==> config.mk <==
export PLATFORM = ihp-sg13g2
export DESIGN_NAME = threshold_monitor
export DESIGN_NICKNAME = d
export VERILOG_FILES = /design/src/rtl/threshold_monitor_pkg.sv /design/src/rtl/threshold_cmp.sv /design/src/rtl/threshold_monitor.sv
export SDC_FILE = /design/constraint.sdc
export NUM_CORES = 1
export LEC_CHECK = 0
export CORE_MARGIN = 24
export CORE_UTILIZATION = 55
export CTS_CLUSTER_SIZE = 7
export DETAILED_ROUTE_END_ITERATION = 10
export DONT_BUFFER_PORTS = 1
export PLACE_DENSITY = 0.72
export SLEW_MARGIN = 25
export SYNTH_ARGS = -nofsm -noshare
export SYNTH_HDL_FRONTEND = slang
export SYNTH_HIERARCHICAL = 1
export SYNTH_SLANG_ARGS = --single-unit
==> constraint.sdc <==
create_clock -name clk_i -period 1.8 [get_ports clk_i]
set_clock_uncertainty 0.15 [all_clocks]
set_input_delay 0.27 -clock clk_i [delete_from_list [all_inputs] [get_ports clk_i]]
set_output_delay 0.27 -clock clk_i [all_outputs]
set_load 0.01 [all_outputs]
==> src/rtl/threshold_monitor_pkg.sv <==
// Shared types and helpers for the threshold monitor.
// Latency: none (types and a constant function only).
// Backpressure: none.
package threshold_monitor_pkg;

  // Alarm FSM states. HI_PEND / LO_PEND are the debounce windows on the way
  // into and out of the alarm condition.
  typedef enum logic [1:0] {
    NORMAL  = 2'd0,
    HI_PEND = 2'd1,
    HIGH    = 2'd2,
    LO_PEND = 2'd3
  } state_t;

  // Width of the debounce counter. It must hold values up to DEBOUNCE.
  // The result is at least one bit, so DEBOUNCE==1 still gets a legal vector.
  function automatic int dbnc_cnt_w(input int debounce);
    return (debounce < 1) ? 1 : $clog2(debounce + 1);
  endfunction

endpackage

==> src/rtl/threshold_cmp.sv <==
// Stage-1 compare slice: registers the sample-vs-threshold flags, valid and config error.
// Latency: 1 cycle from sample/thresholds to the registered flags.
// Backpressure: none; every cycle is accepted, and invalid cycles only clear valid_d1.
//
// Ports:
//   clk, rst      clock and synchronous active-high reset
//   thresholds    {high, low}, each DATA_W bits
//   sample        sample value; sample_valid qualifies it
//   ge_hi, le_lo  registered sample>=high and sample<=low
//   valid_d1      registered sample_valid
//   cfg_err       registered high<low (updated every cycle, independent of valid)
module threshold_cmp
  import threshold_monitor_pkg::*;
#(
  parameter int DATA_W = 16
) (
  input  logic                clk,
  input  logic                rst,
  input  logic [2*DATA_W-1:0] thresholds,
  input  logic [DATA_W-1:0]   sample,
  input  logic                sample_valid,
  output logic                ge_hi,
  output logic                le_lo,
  output logic                valid_d1,
  output logic                cfg_err
);

  logic [DATA_W-1:0] high;
  logic [DATA_W-1:0] low;

  assign high = thresholds[2*DATA_W-1:DATA_W];
  assign low  = thresholds[DATA_W-1:0];

  always_ff @(posedge clk) begin
    if (rst) begin
      ge_hi    <= 1'b0;
      le_lo    <= 1'b0;
      valid_d1 <= 1'b0;
      cfg_err  <= 1'b0;
    end else begin
      ge_hi    <= (sample >= high);
      le_lo    <= (sample <= low);
      valid_d1 <= sample_valid;
      // Equal thresholds are legal. Only a strict inversion is an error.
      cfg_err  <= (high < low);
    end
  end

endmodule

==> src/rtl/threshold_monitor.sv <==
// Hysteresis + debounce threshold alarm with a saturating alarm-event counter.
// Latency: 2 cycles from sample to alarm_o/alarm_rise_o; event_cnt_o follows alarm_rise_o by 1 cycle.
// Backpressure: none; invalid cycles hold the FSM and debounce count, so sample gaps are tolerated.
//
// Ports:
//   clk_i, rst_i    clock and synchronous active-high reset
//   thresholds_i    {high[2*DATA_W-1:DATA_W], low[DATA_W-1:0]}
//   sample_i        sample value, qualified by sample_valid_i
//   clear_i         one-cycle pulse that zeroes event_cnt_o; it wins over a same-cycle increment
//   alarm_o         state is HIGH or LO_PEND
//   alarm_rise_o    one-cycle pulse on a fresh entry to HIGH
//   event_cnt_o     number of fresh alarm entries, saturating
//   cfg_err_o       registered high<low
module threshold_monitor
  import threshold_monitor_pkg::*;
#(
  parameter int DATA_W   = 16,
  parameter int DEBOUNCE = 4,
  parameter int CNT_W    = 16
) (
  input  logic                clk_i,
  input  logic                rst_i,
  input  logic [2*DATA_W-1:0] thresholds_i,
  input  logic [DATA_W-1:0]   sample_i,
  input  logic                sample_valid_i,
  input  logic                clear_i,
  output logic                alarm_o,
  output logic                alarm_rise_o,
  output logic [CNT_W-1:0]    event_cnt_o,
  output logic                cfg_err_o
);

  localparam int             CW       = dbnc_cnt_w(DEBOUNCE);
  localparam logic [CW-1:0]  DBN_LAST = CW'(DEBOUNCE);
  localparam logic [CW-1:0]  CNT_ONE  = CW'(1);
  localparam logic [CNT_W-1:0] EV_MAX = '1;

  logic ge_hi;
  logic le_lo;
  logic valid_d1;
  logic cfg_err;

  threshold_cmp #(
    .DATA_W (DATA_W)
  ) u_cmp (
    .clk          (clk_i),
    .rst          (rst_i),
    .thresholds   (thresholds_i),
    .sample       (sample_i),
    .sample_valid (sample_valid_i),
    .ge_hi        (ge_hi),
    .le_lo        (le_lo),
    .valid_d1     (valid_d1),
    .cfg_err      (cfg_err)
  );

  state_t          state;
  state_t          state_n;
  logic [CW-1:0]   cnt;
  logic [CW-1:0]   cnt_n;
  logic [CW-1:0]   cnt_inc;
  logic            rise;
  logic            rise_n;
  logic [CNT_W-1:0] event_cnt;

  assign cnt_inc = cnt + CNT_ONE;

  always_ff @(posedge clk_i) begin
    if (rst_i) begin
      state <= NORMAL;
      cnt   <= '0;
      rise  <= 1'b0;
    end else begin
      state <= state_n;
      cnt   <= cnt_n;
      rise  <= rise_n;
    end
  end

  always_comb begin
    state_n = state;
    cnt_n   = cnt;
    rise_n  = 1'b0;
    if (cfg_err) begin
      // An inverted config can't be judged. Park in NORMAL until it is fixed.
      state_n = NORMAL;
      cnt_n   = '0;
    end else if (valid_d1) begin
      unique case (state)
        NORMAL: begin
          if (ge_hi) begin
            if (DEBOUNCE == 1) begin
              state_n = HIGH;
              rise_n  = 1'b1;
            end else begin
              state_n = HI_PEND;
              cnt_n   = CNT_ONE;
            end
          end
        end
        HI_PEND: begin
          if (ge_hi) begin
            if (cnt_inc == DBN_LAST) begin
              state_n = HIGH;
              cnt_n   = '0;
              rise_n  = 1'b1;
            end else begin
              cnt_n = cnt_inc;
            end
          end else begin
            state_n = NORMAL;
            cnt_n   = '0;
          end
        end
        HIGH: begin
          if (le_lo) begin
            if (DEBOUNCE == 1) begin
              state_n = NORMAL;
            end else begin
              state_n = LO_PEND;
              cnt_n   = CNT_ONE;
            end
          end
        end
        LO_PEND: begin
          if (le_lo) begin
            if (cnt_inc == DBN_LAST) begin
              state_n = NORMAL;
              cnt_n   = '0;
            end else begin
              cnt_n = cnt_inc;
            end
          end else begin
            // A failed exit debounce drops back into the existing alarm.
            // This is not a new event.
            state_n = HIGH;
            cnt_n   = '0;
          end
        end
        default: begin
          state_n = NORMAL;
          cnt_n   = '0;
        end
      endcase
    end
  end

  // The counter counts the registered rise pulse. This lets a clear_i issued
  // in the same cycle as alarm_rise_o discard that increment.
  always_ff @(posedge clk_i) begin
    if (rst_i) begin
      event_cnt <= '0;
    end else if (clear_i) begin
      event_cnt <= '0;
    end else if (rise && (event_cnt != EV_MAX)) begin
      event_cnt <= event_cnt + 1'b1;
    end
  end

  assign alarm_o      = (state == HIGH) || (state == LO_PEND);
  assign alarm_rise_o = rise;
  assign event_cnt_o  = event_cnt;
  assign cfg_err_o    = cfg_err;

endmodule

==> results.toml, run 1 <==
[placement]
hpwl_um = 7270
dp_slack_ps = 368
post_dp_cell_area_mm2 = 0.00435
dp.cells = 347
gp_congestion = 0.510
port-buffer-count = 0

[cts]
clk_pin_slew_ps = 50
clockBufferDepth = 2
cts_buffers = 5
cts_tree = "built"
cts.htree.levels = 2
root_buffer = "buf_4"
clock-sinks = 26
insertion_delay_ps = 190
cts_setup_buffers = 0

[setup_path]
cp-start-kind = "flop"
reg2regPathDepth = 4
cp_data_required_time_ps = 1730
r2r-start = "event_cnt_o[3]$_SDFFE_PP0P_"
cp.buffers_inverters = 0
path_class = "flop to flop"
worst_path_largest_cell_delay_ps = 380
cp_top_family = "simple AND/OR/NAND/NOR gates"
crit_chain = "nand3_1 > nor4_2 > or3_2 > a21oi_1"
cp.depth = 4
end_kind = "flop"
crit_start = "event_cnt_o[3]$_SDFFE_PP0P_"
crit_fanout = 8
reg2reg_to = "event_cnt_o[3]$_SDFFE_PP0P_"
cpMaxStageDelayCell = "nor4_2"
arrival_ps = 1380
endpoint = "event_cnt_o[3]$_SDFFE_PP0P_"
r2r_slack_ps = 350

[routing]
wl_per_cell_um = 24.0
drt_first_pass_iters = 4
ant_nets = 0
routed_wl_um = 8540
drt_iter0_drc = 201
vias_per_cell = 6.21
drcViolationCount = 0
vias = 2210

[floorplanning]
core_area_mm2 = 0.00722
pin_count = 71
rows = 22
initial_utilization_pct = 57.8
die_area_mm2 = 0.0183
die_h_um = 135
nWellTaps = 0
die_x_um = 135

[power_and_ir_drop]
ir_drop_mv = 2.20
p_leak_nw = 181
p_per_area_mw_per_mm2 = 263
p_total_w = 0.00117

[timing]
max_freq_mhz = 689
setup_violations = 0
setup_ws_ps = 349
rsz0062_at_grt = "no"
layout_min_cycle_time_ps = 1450
drv_fanout = 0
tns_ps = 0
finalHoldViolCount = 0
post-route-period-util_pct = 80.6
tightestPinTransition_ps = 356
report.final.slew_viol_count = 0
max_slew_margin_pct = 85.8

[flow_run]
maxCapViolCount = 0

[hold_path]
hold-path-cell-count = 3
hold_class = "input pin to flop"

[yosys]
syn_area_mm2 = 0.00418
yosys-top-cells-area = "dfrbpq_1, o21ai_1, nand2b_1"
ys_warn_count = 4
netlist_instances = 323
synth_cell_types = 32
ys_seq_area_share_pct = 30.5
ys_ff_latch = 26
yosysTopAreaCell = "dfrbpq_1"
synth_top_area_share_pct = 30.5
synth.avg_cell_area_um2 = 12.9
synth-main-ff-cell = "dfrbpq_1"
synth.most_common_cell = "o21ai_1"
synth_common_cells = "o21ai_1, inv_1, nand2b_1"

[cells_and_area]
num_antenna_cells = 0
n_fill_cell = 428
drive_gt1_share_pct = 4.21
fin_nets = 408
multiInputGateArea_mm2 = 0.00272
syn_to_final_growth_pct = 6.91
stdcell_area_mm2 = 0.00447
seqCellArea_mm2 = 0.00127
instances_no_fill = 356

[global_route]
grt_pass1_wl_um = 13700
grt.total_usage_pct = 6.52
grt_max_degree = 10
grt-ovfl-total = 0
antenna_found_initial = 0
grt_pass1_vias = 2185

[run_status]
status = "completed"
==> worst min-delay path, cell delays in order <==
cell	delay, ps
inv_1	30
nand3_1	40
a21oi_1	30
==> worst min path at each step <==
stage                            from                   endpoint
2_1_floorplan     cnt[2]$_SDFFE_PP0P_        cnt[2]$_SDFFE_PP0P_
3_3_place_gp   u_cmp/ge_hi$_SDFF_PP0_    alarm_rise_o$_SDFF_PP0_
3_5_place_dp      cnt[2]$_SDFFE_PP0P_        cnt[2]$_SDFFE_PP0P_
4_1_cts                sample_valid_i  u_cmp/valid_d1$_SDFF_PP0_
5_1_grt                         rst_i   u_cmp/cfg_err$_SDFF_PP0_
6_report                        rst_i   u_cmp/cfg_err$_SDFF_PP0_
==> power breakdown <==
group          total (W)  internal [W]  switching [W]
logic           0.000152     0.0000778      0.0000738
clock network   0.000227      0.000106       0.000121
registers       0.000794      0.000789     0.00000456
total            0.00117      0.000973       0.000199
==> kinds of logic (layout without fill, tap and decap cells) <==
kind of cell	Yosys count	count (layout)	synth area share (%)
buffers and inverters	30	39	4.08
other	2	26	0.348
DFF	26	26	30.5
muxes	4	4	1.74
AOI/OAI and AO/OA	76	76	18.2
xor gates and xnor gates	19	19	6.60
and+or+nand+nor	166	166	38.6
==> layer usage <==
layer	share of wire, %	GRT usage [%]	wire [um]	vias to the layer above
Metal1	-	-	-	1199
Metal2	55	16.9	4710	973
Metal3	43	9.99	3670	38
Metal4	1.8	0	156	0
Metal5	0	0	0	-
==> timing repair <==
action,4_1_cts,5_1_grt
hold endpoints to repair,1,1
hold buffers,1,1
resized for setup,0,0
==> flip-flops by register name, indices dropped and copies added (netlist names) <==
register        count
u_cmp/valid_d1      1
alarm_rise_o        1
event_cnt_o        16
u_cmp/cfg_err       1
cnt                 3
state               2
u_cmp/ge_hi         1
u_cmp/le_lo         1
==> stage by stage <==
stage          hold WS (ps)  utilization [%]
2_1_floorplan           115                -
4_1_cts                3.40             61.6
5_1_grt                50.8             61.8
6_report               50.3             61.8
3_5_place_dp            128             60.2
3_3_place_gp            128             60.2
==> placed cells by master, fill, tap and decap left out, drive strengths merged, types with 5 or more instances in the layout <==
cell type  netlist  layout
nand3b           5       5
nor2b           27      27
a221oi           8       8
nand2b          27      27
buf              3       8
o21ai           31      31
a21oi           26      26
nand3           13      13
inv             27      29
nand2           18      18
nor4             7       7
xor2             6       6
nand4           13      13
dfrbpq          26      26
nor2            16      16
and2            12      12
tiehi            2      26
xnor2           13      13
nor3            13      13
a22oi            8       8
==> cell type report <==
| cell class | count | area share [%] |
|---|---|---|
| Sequential cell | 26 | 28.5 |
| Timing Repair Buffer | 5 | 1.22 |
| Tie cell | 26 | 4.23 |
| Inverter | 27 | 3.29 |
| Clock inverter | 2 | 0.244 |
| Multi-Input combinational cell | 265 | 60.9 |
| Clock buffer | 5 | 1.63 |
(Power assumes the default switching activity.)
==> run 2, diff against run 1 <==
- ABC_AREA: unset -> 1
- clock period: 1.8 -> 1.4 ns (I/O delays scaled with it)
==> run 2 against run 1 <==
  * Design area rose by 1.5%
  * Synthesized area fell by 4.7%
  * Clock-buffer cell count rose by 1
  * Critical path type unchanged
  * Combinational power rose by 13%
  * The flow now finishes with violations (setup timing)
  * Largest power group unchanged
  * Sequential power rose by 28%
  * Non-clock buffer count rose by 30
  * Largest cell class unchanged
  * Critical path depth rose by 10
==> results.toml, run 2 <==
[placement]
gp_congestion = 0.516
hpwl_um = 7010
port-buffer-count = 0
dp.cells = 401

[routing]
vias_per_cell = 5.37
drt_first_pass_iters = 4
routed_wl_um = 8180
drt_iter0_drc = 155
wl_metal2_um = 4420
drcViolationCount = 0
metal3_length_um = 3540
wl_metal4_um = 216
wl_per_cell_um = 19.6
ant_nets = 0
vias = 2240

[yosys]
yosys-top-cells-area = "dfrbpq_1, nand2_1, inv_1"
ys_warn_count = 4
synth_common_cells = "nand2_1, inv_1, nor2_1"
yosysTopAreaCell = "dfrbpq_1"
ys_seq_area_share_pct = 32.0
synth_top_area_share_pct = 32.0
ys_ff_latch = 26
synth_cell_types = 28
synth.avg_cell_area_um2 = 11.2
synth-main-ff-cell = "dfrbpq_1"
syn_area_mm2 = 0.00398
synth.most_common_cell = "nand2_1"
netlist_instances = 354

[timing]
post-route-period-util_pct = 117
finalHoldViolCount = 0
tightestPinTransition_ps = 249
report.final.slew_viol_count = 0
layout_min_cycle_time_ps = 1640
drv_fanout = 0
max_freq_mhz = 608
max_slew_margin_pct = 90.1
setup_violations = 16
setup_ws_ps = -244
rsz0062_at_grt = "yes"
tns_ps = -3180

[setup_path]
cp-start-kind = "flop"
crit_fanout = 3
end_kind = "flop"
path_class = "flop to flop"
arrival_ps = 1570
cp_data_required_time_ps = 1330

[cts]
cts.htree.levels = 2
cts_buffers = 5
clk_pin_slew_ps = 50
cts_tree = "built"
clockBufferDepth = 2
root_buffer = "buf_4"
clock-sinks = 26
insertion_delay_ps = 200

[global_route]
grt_pass1_wl_um = 13200
grt.total_usage_pct = 6.49
antenna_found_initial = 0
grt_pass1_vias = 2281
grt-ovfl-total = 0
grt_max_degree = 9

[hold_path]
hold_class = "input pin to flop"

[cells_and_area]
num_antenna_cells = 0
syn_to_final_growth_pct = 13.9
largest_reg_flops = 16
layout_commonest_cell = "nand2_1"
drive_gt1_share_pct = 10.6
most-common-layout-cells = "nand2_1, inv_1, nor2_1"
fin_nets = 468
instances_no_fill = 417

[floorplanning]
die_area_mm2 = 0.0177
core_area_mm2 = 0.00674
initial_utilization_pct = 59.0
nWellTaps = 0
die_h_um = 133
die_x_um = 133
pin_count = 71
rows = 21

[power_and_ir_drop]
p_per_area_mw_per_mm2 = 328
ir_drop_mv = 2.98
p_leak_nw = 150

[flow_run]
maxCapViolCount = 0

[run_status]
violations = "setup timing"
status = "finished, violations left"
[run 2: timing repair]
item,CTS,global route
gates cloned,0,0
gates resized for setup,7,8
endpoints found under the setup margin,16,17
pin swaps,2,4
hold endpoints to repair,3,0
hold buffers,3,0
setup buffers,4,2
[run 2: final timing paths]
check	depth (start not counted)	slack [ps]	to	startpoint
min	3	30	u_cmp/cfg_err$_SDFF_PP0_	thresholds_i[31]
max reg2reg	14	-240	event_cnt_o[14]$_SDFFE_PP0P_	event_cnt_o[1]$_SDFFE_PP0P_
min reg2reg	2	140	cnt[1]$_SDFFE_PP0P_	cnt[1]$_SDFFE_PP0P_
max	14	-240	event_cnt_o[14]$_SDFFE_PP0P_	event_cnt_o[1]$_SDFFE_PP0P_
[run 2: final cells by class]
type / instances / area, um^2
repair buffers: 35 / 296
inverters: 70 / 410
clock buffers: 6 / 79.8
fillers: 370 / 2210
flip-flops and latches: 26 / 1280
multi-input cells: 252 / 2270
clock inverters: 2 / 10.9
tie cells: 26 / 189
[run 2: report_power, final]
part | switching [W] | internal [W]
combinational | 0.000102 | 0.0000698
sequential | 0.00000500 | 0.00101
clock | 0.000153 | 0.000144
[run 2: cell families (layout without fill, tap and decap cells)]
| group | Yosys count | count (layout) | synth area share (%) |
|---|---|---|---|
| compound gates | 69 | 69 | 16.7 |
| xor+xnor | 4 | 4 | 1.46 |
| buf+inv | 74 | 113 | 12.0 |
| flops | 26 | 26 | 32.0 |
| other cells | 2 | 26 | 0.365 |
| simple gates | 179 | 179 | 37.4 |
[run 2: worst max-delay path, cell delays in order, from the launching register on]
cell and delay [ps]:
dfrbpq_2 190, nand2_2 60, nor3_2 90, nand4_1 170, nor3_2 120, nand3_1 140
nor3_2 110, buf_1 90, buf_2 80, inv_2 30, nor2b_2 70, buf_2 100
nand2_2 50, nor2_2 50, nor3_2 40
[run 2: through the flow]
stage | setup slack, ps | hold WS [ps] | util, % | area (um^2) | total power, W
finish | -244 | 33.2 | 67.2 | 4530 | 0.00149
global route | -409 | 34.2 | 67.2 | 4530 | 0.00156
CTS | -229 | 29.8 | 66.6 | 4490 | 0.00150
detailed placement | -220 | 119 | 63.7 | 4300 | 0.00119
global placement | -104 | 118 | 63.7 | 4300 | 0.00119
floorplan | -159 | 113 | - | 4160 | 0.00117
[run 2: per-layer routing]
metal,GRT usage [%],part of all wire (%)
Metal2,16.1,54
Metal3,10.2,43
Metal4,0.312,2.6
Metal5,0,0
==> run 3, diff against run 2 <==
- CORE_UTILIZATION: 55 -> 44
- CTS_BUF_LIST: unset -> sg13g2_buf_8
- PLACE_DENSITY: 0.72 -> unset
==> run 3 against run 2 <==
  * The run still ends with setup timing unresolved
  * Non-clock buffer count rose by 28
  * Register-to-register slack got worse by 120 ps
  * Die area is 16% higher
  * Highest routed layer unchanged
==> results.toml, run 3 (synthesized netlist as in run 2, its figures left out) <==
[run_status]
status = "finished, violations left"
violations = "setup timing"

[floorplanning]
die_area_mm2 = 0.0205
initial_utilization_pct = 46.2
nWellTaps = 0
rows = 24
core_area_mm2 = 0.00862
die_h_um = 143
pin_count = 71
die_x_um = 143

[placement]
hpwl_um = 7140
gp_congestion = 0.530
port-buffer-count = 0
dp.cells = 401

[setup_path]
path_class = "flop to flop"
cp_top_family = "simple AND/OR/NAND/NOR gates"
worst_path_largest_cell_delay_ps = 190
crit_chain = "nand2_2 > nor3_2 > buf_1 > nand4_1 > nor3_2 > nand3_1 > nor3_2 > nand3_1 > buf_8 > buf_8 > nand3_1 > nand2_1 > nor2_1"
cp.buffers_inverters = 3
cpMaxStageDelayCell = "dfrbpq_2"
end_kind = "flop"
arrival_ps = 1630
cp_data_required_time_ps = 1270
cp-start-kind = "flop"
crit_fanout = 7

[cells_and_area]
num_antenna_cells = 0
layout_commonest_cell = "inv_1"
n_fill_cell = 537
most-common-layout-cells = "inv_1, nand2_1, buf_1"
instances_no_fill = 445
syn_to_final_growth_pct = 21.7
largest_reg_flops = 16
fin_nets = 496
drive_gt1_share_pct = 11.7

[power_and_ir_drop]
p_leak_nw = 247
clkPwrFrac_pct = 27.6
power_frac_comb_pct = 10.4
p_total_w = 0.00165
switchingPower_w = 0.000294
seq_power_share_pct = 62.0
p_per_area_mw_per_mm2 = 340
ir_drop_mv = 9.56
internal-power_w = 0.00135
p_sw_share_pct = 17.8

[global_route]
grt_pass1_vias = 2368
grt.total_usage_pct = 6.00
grt_pass1_wl_um = 13900
grt-ovfl-total = 0
grt_max_degree = 9
antenna_found_initial = 0

[timing]
setup_violations = 16
max_freq_mhz = 567
holdWs_ps = 14.9
layout_min_cycle_time_ps = 1770
post-route-period-util_pct = 126
report.final.slew_viol_count = 0
finalHoldViolCount = 0
tightestPinTransition_ps = 220
max_slew_margin_pct = 91.2
rsz0062_at_grt = "yes"
drv_fanout = 0
setup_ws_ps = -365

[cts]
insertion_delay_ps = 140
cts_tree = "built"
cts.htree.levels = 2
clock-sinks = 26
cts_buffers = 5
root_buffer = "buf_8"
clk_pin_slew_ps = 30
clockBufferDepth = 2

[hold_path]
hold_class = "input pin to flop"

[routing]
vias = 2412
vias_per_cell = 5.42
drcViolationCount = 0
ant_nets = 0
drt_iter0_drc = 142
wl_per_cell_um = 20.4
drt_first_pass_iters = 4
routed_wl_um = 9090

[flow_run]
maxCapViolCount = 0
[run 3: cell types whose count changed in the layout (fill, tap and decap cells not counted), sizes merged]
cell,before,now
dlygate4sd3,3,1
buf,38,67
inv,72,73
[run 3: layer usage]
layer | part of all wire [%] | track usage (%) | wire (um) | vias to the layer above
Metal1 | - | - | - | 1324
Metal2 | 55 | 14.7 | 4980 | 1037
Metal3 | 43 | 9.75 | 3910 | 51
Metal4 | 2.2 | 0.184 | 204 | 0
Metal5 | 0 | 0 | 0 | -
[run 3: what timing repair did]
action / 4_1_cts / 5_1_grt
setup buffers: 35 / 3
pin swaps: 2 / 6
gates resized for setup: 10 / 20
hold buffers: 1 / 0
endpoints found under the hold margin: 3 / 0
setup endpoints to repair: 16 / 16
[run 3: worst register-to-register path: stages, from the launching register on]
cell and delay [ps]:
dfrbpq_2 190, nand2_2 60, nor3_2 110, buf_1 100, nand4_1 150, nor3_2 120, nand3_1 120, nor3_2 100
nand3_1 150, buf_8 130, buf_8 80, nand3_1 40, nand2_1 70, nor2_1 60
[run 3: path summary, 6_finish.rpt]
check,depth (start not counted),slack [ps],from,to
setup reg to reg,13,-370,event_cnt_o[1]$_SDFFE_PP0P_,event_cnt_o[0]$_SDFFE_PP0P_
hold reg to reg,2,140,cnt[1]$_SDFFE_PP0P_,cnt[1]$_SDFFE_PP0P_
setup / recovery,13,-370,event_cnt_o[1]$_SDFFE_PP0P_,event_cnt_o[0]$_SDFFE_PP0P_
hold / removal,1,10,sample_valid_i,u_cmp/valid_d1$_SDFF_PP0_
[run 3: power groups by stage]
stage               Sequential [W]  Combinational (W)  Clock [W]
floorplan                  0.00103           0.000141          0
finish                     0.00102           0.000171   0.000455
global placement           0.00103           0.000162          0
detailed placement         0.00103           0.000165          0
global route               0.00102           0.000198   0.000504
CTS                        0.00102           0.000168   0.000468
[run 3: area by class of cell]
cell class / count / area [um^2] / area share [%]
clock buffers: 5 / 118 / 2.43
inverters: 70 / 410 / 8.46
repair buffers: 63 / 537 / 11.1
flip-flops and latches: 26 / 1280 / 26.4
tie cells: 26 / 189 / 3.89
multi-input cells: 252 / 2300 / 47.4
clock inverters: 3 / 16.3 / 0.337
[run 3: stage by stage]
| stage | instance area, um^2 | setup WS, ps | utilization, % | TNS, ps |
|---|---|---|---|---|
| after floorplan | 4160 | -159 | - | -1750 |
| after global placement | 4290 | -125 | 49.8 | -1350 |
| after detailed placement | 4290 | -213 | 49.8 | -2590 |
| after CTS | 4740 | -216 | 55.0 | -2940 |
| after global routing | 4850 | -489 | 56.2 | -7000 |
| final | 4850 | -365 | 56.2 | -5120 |
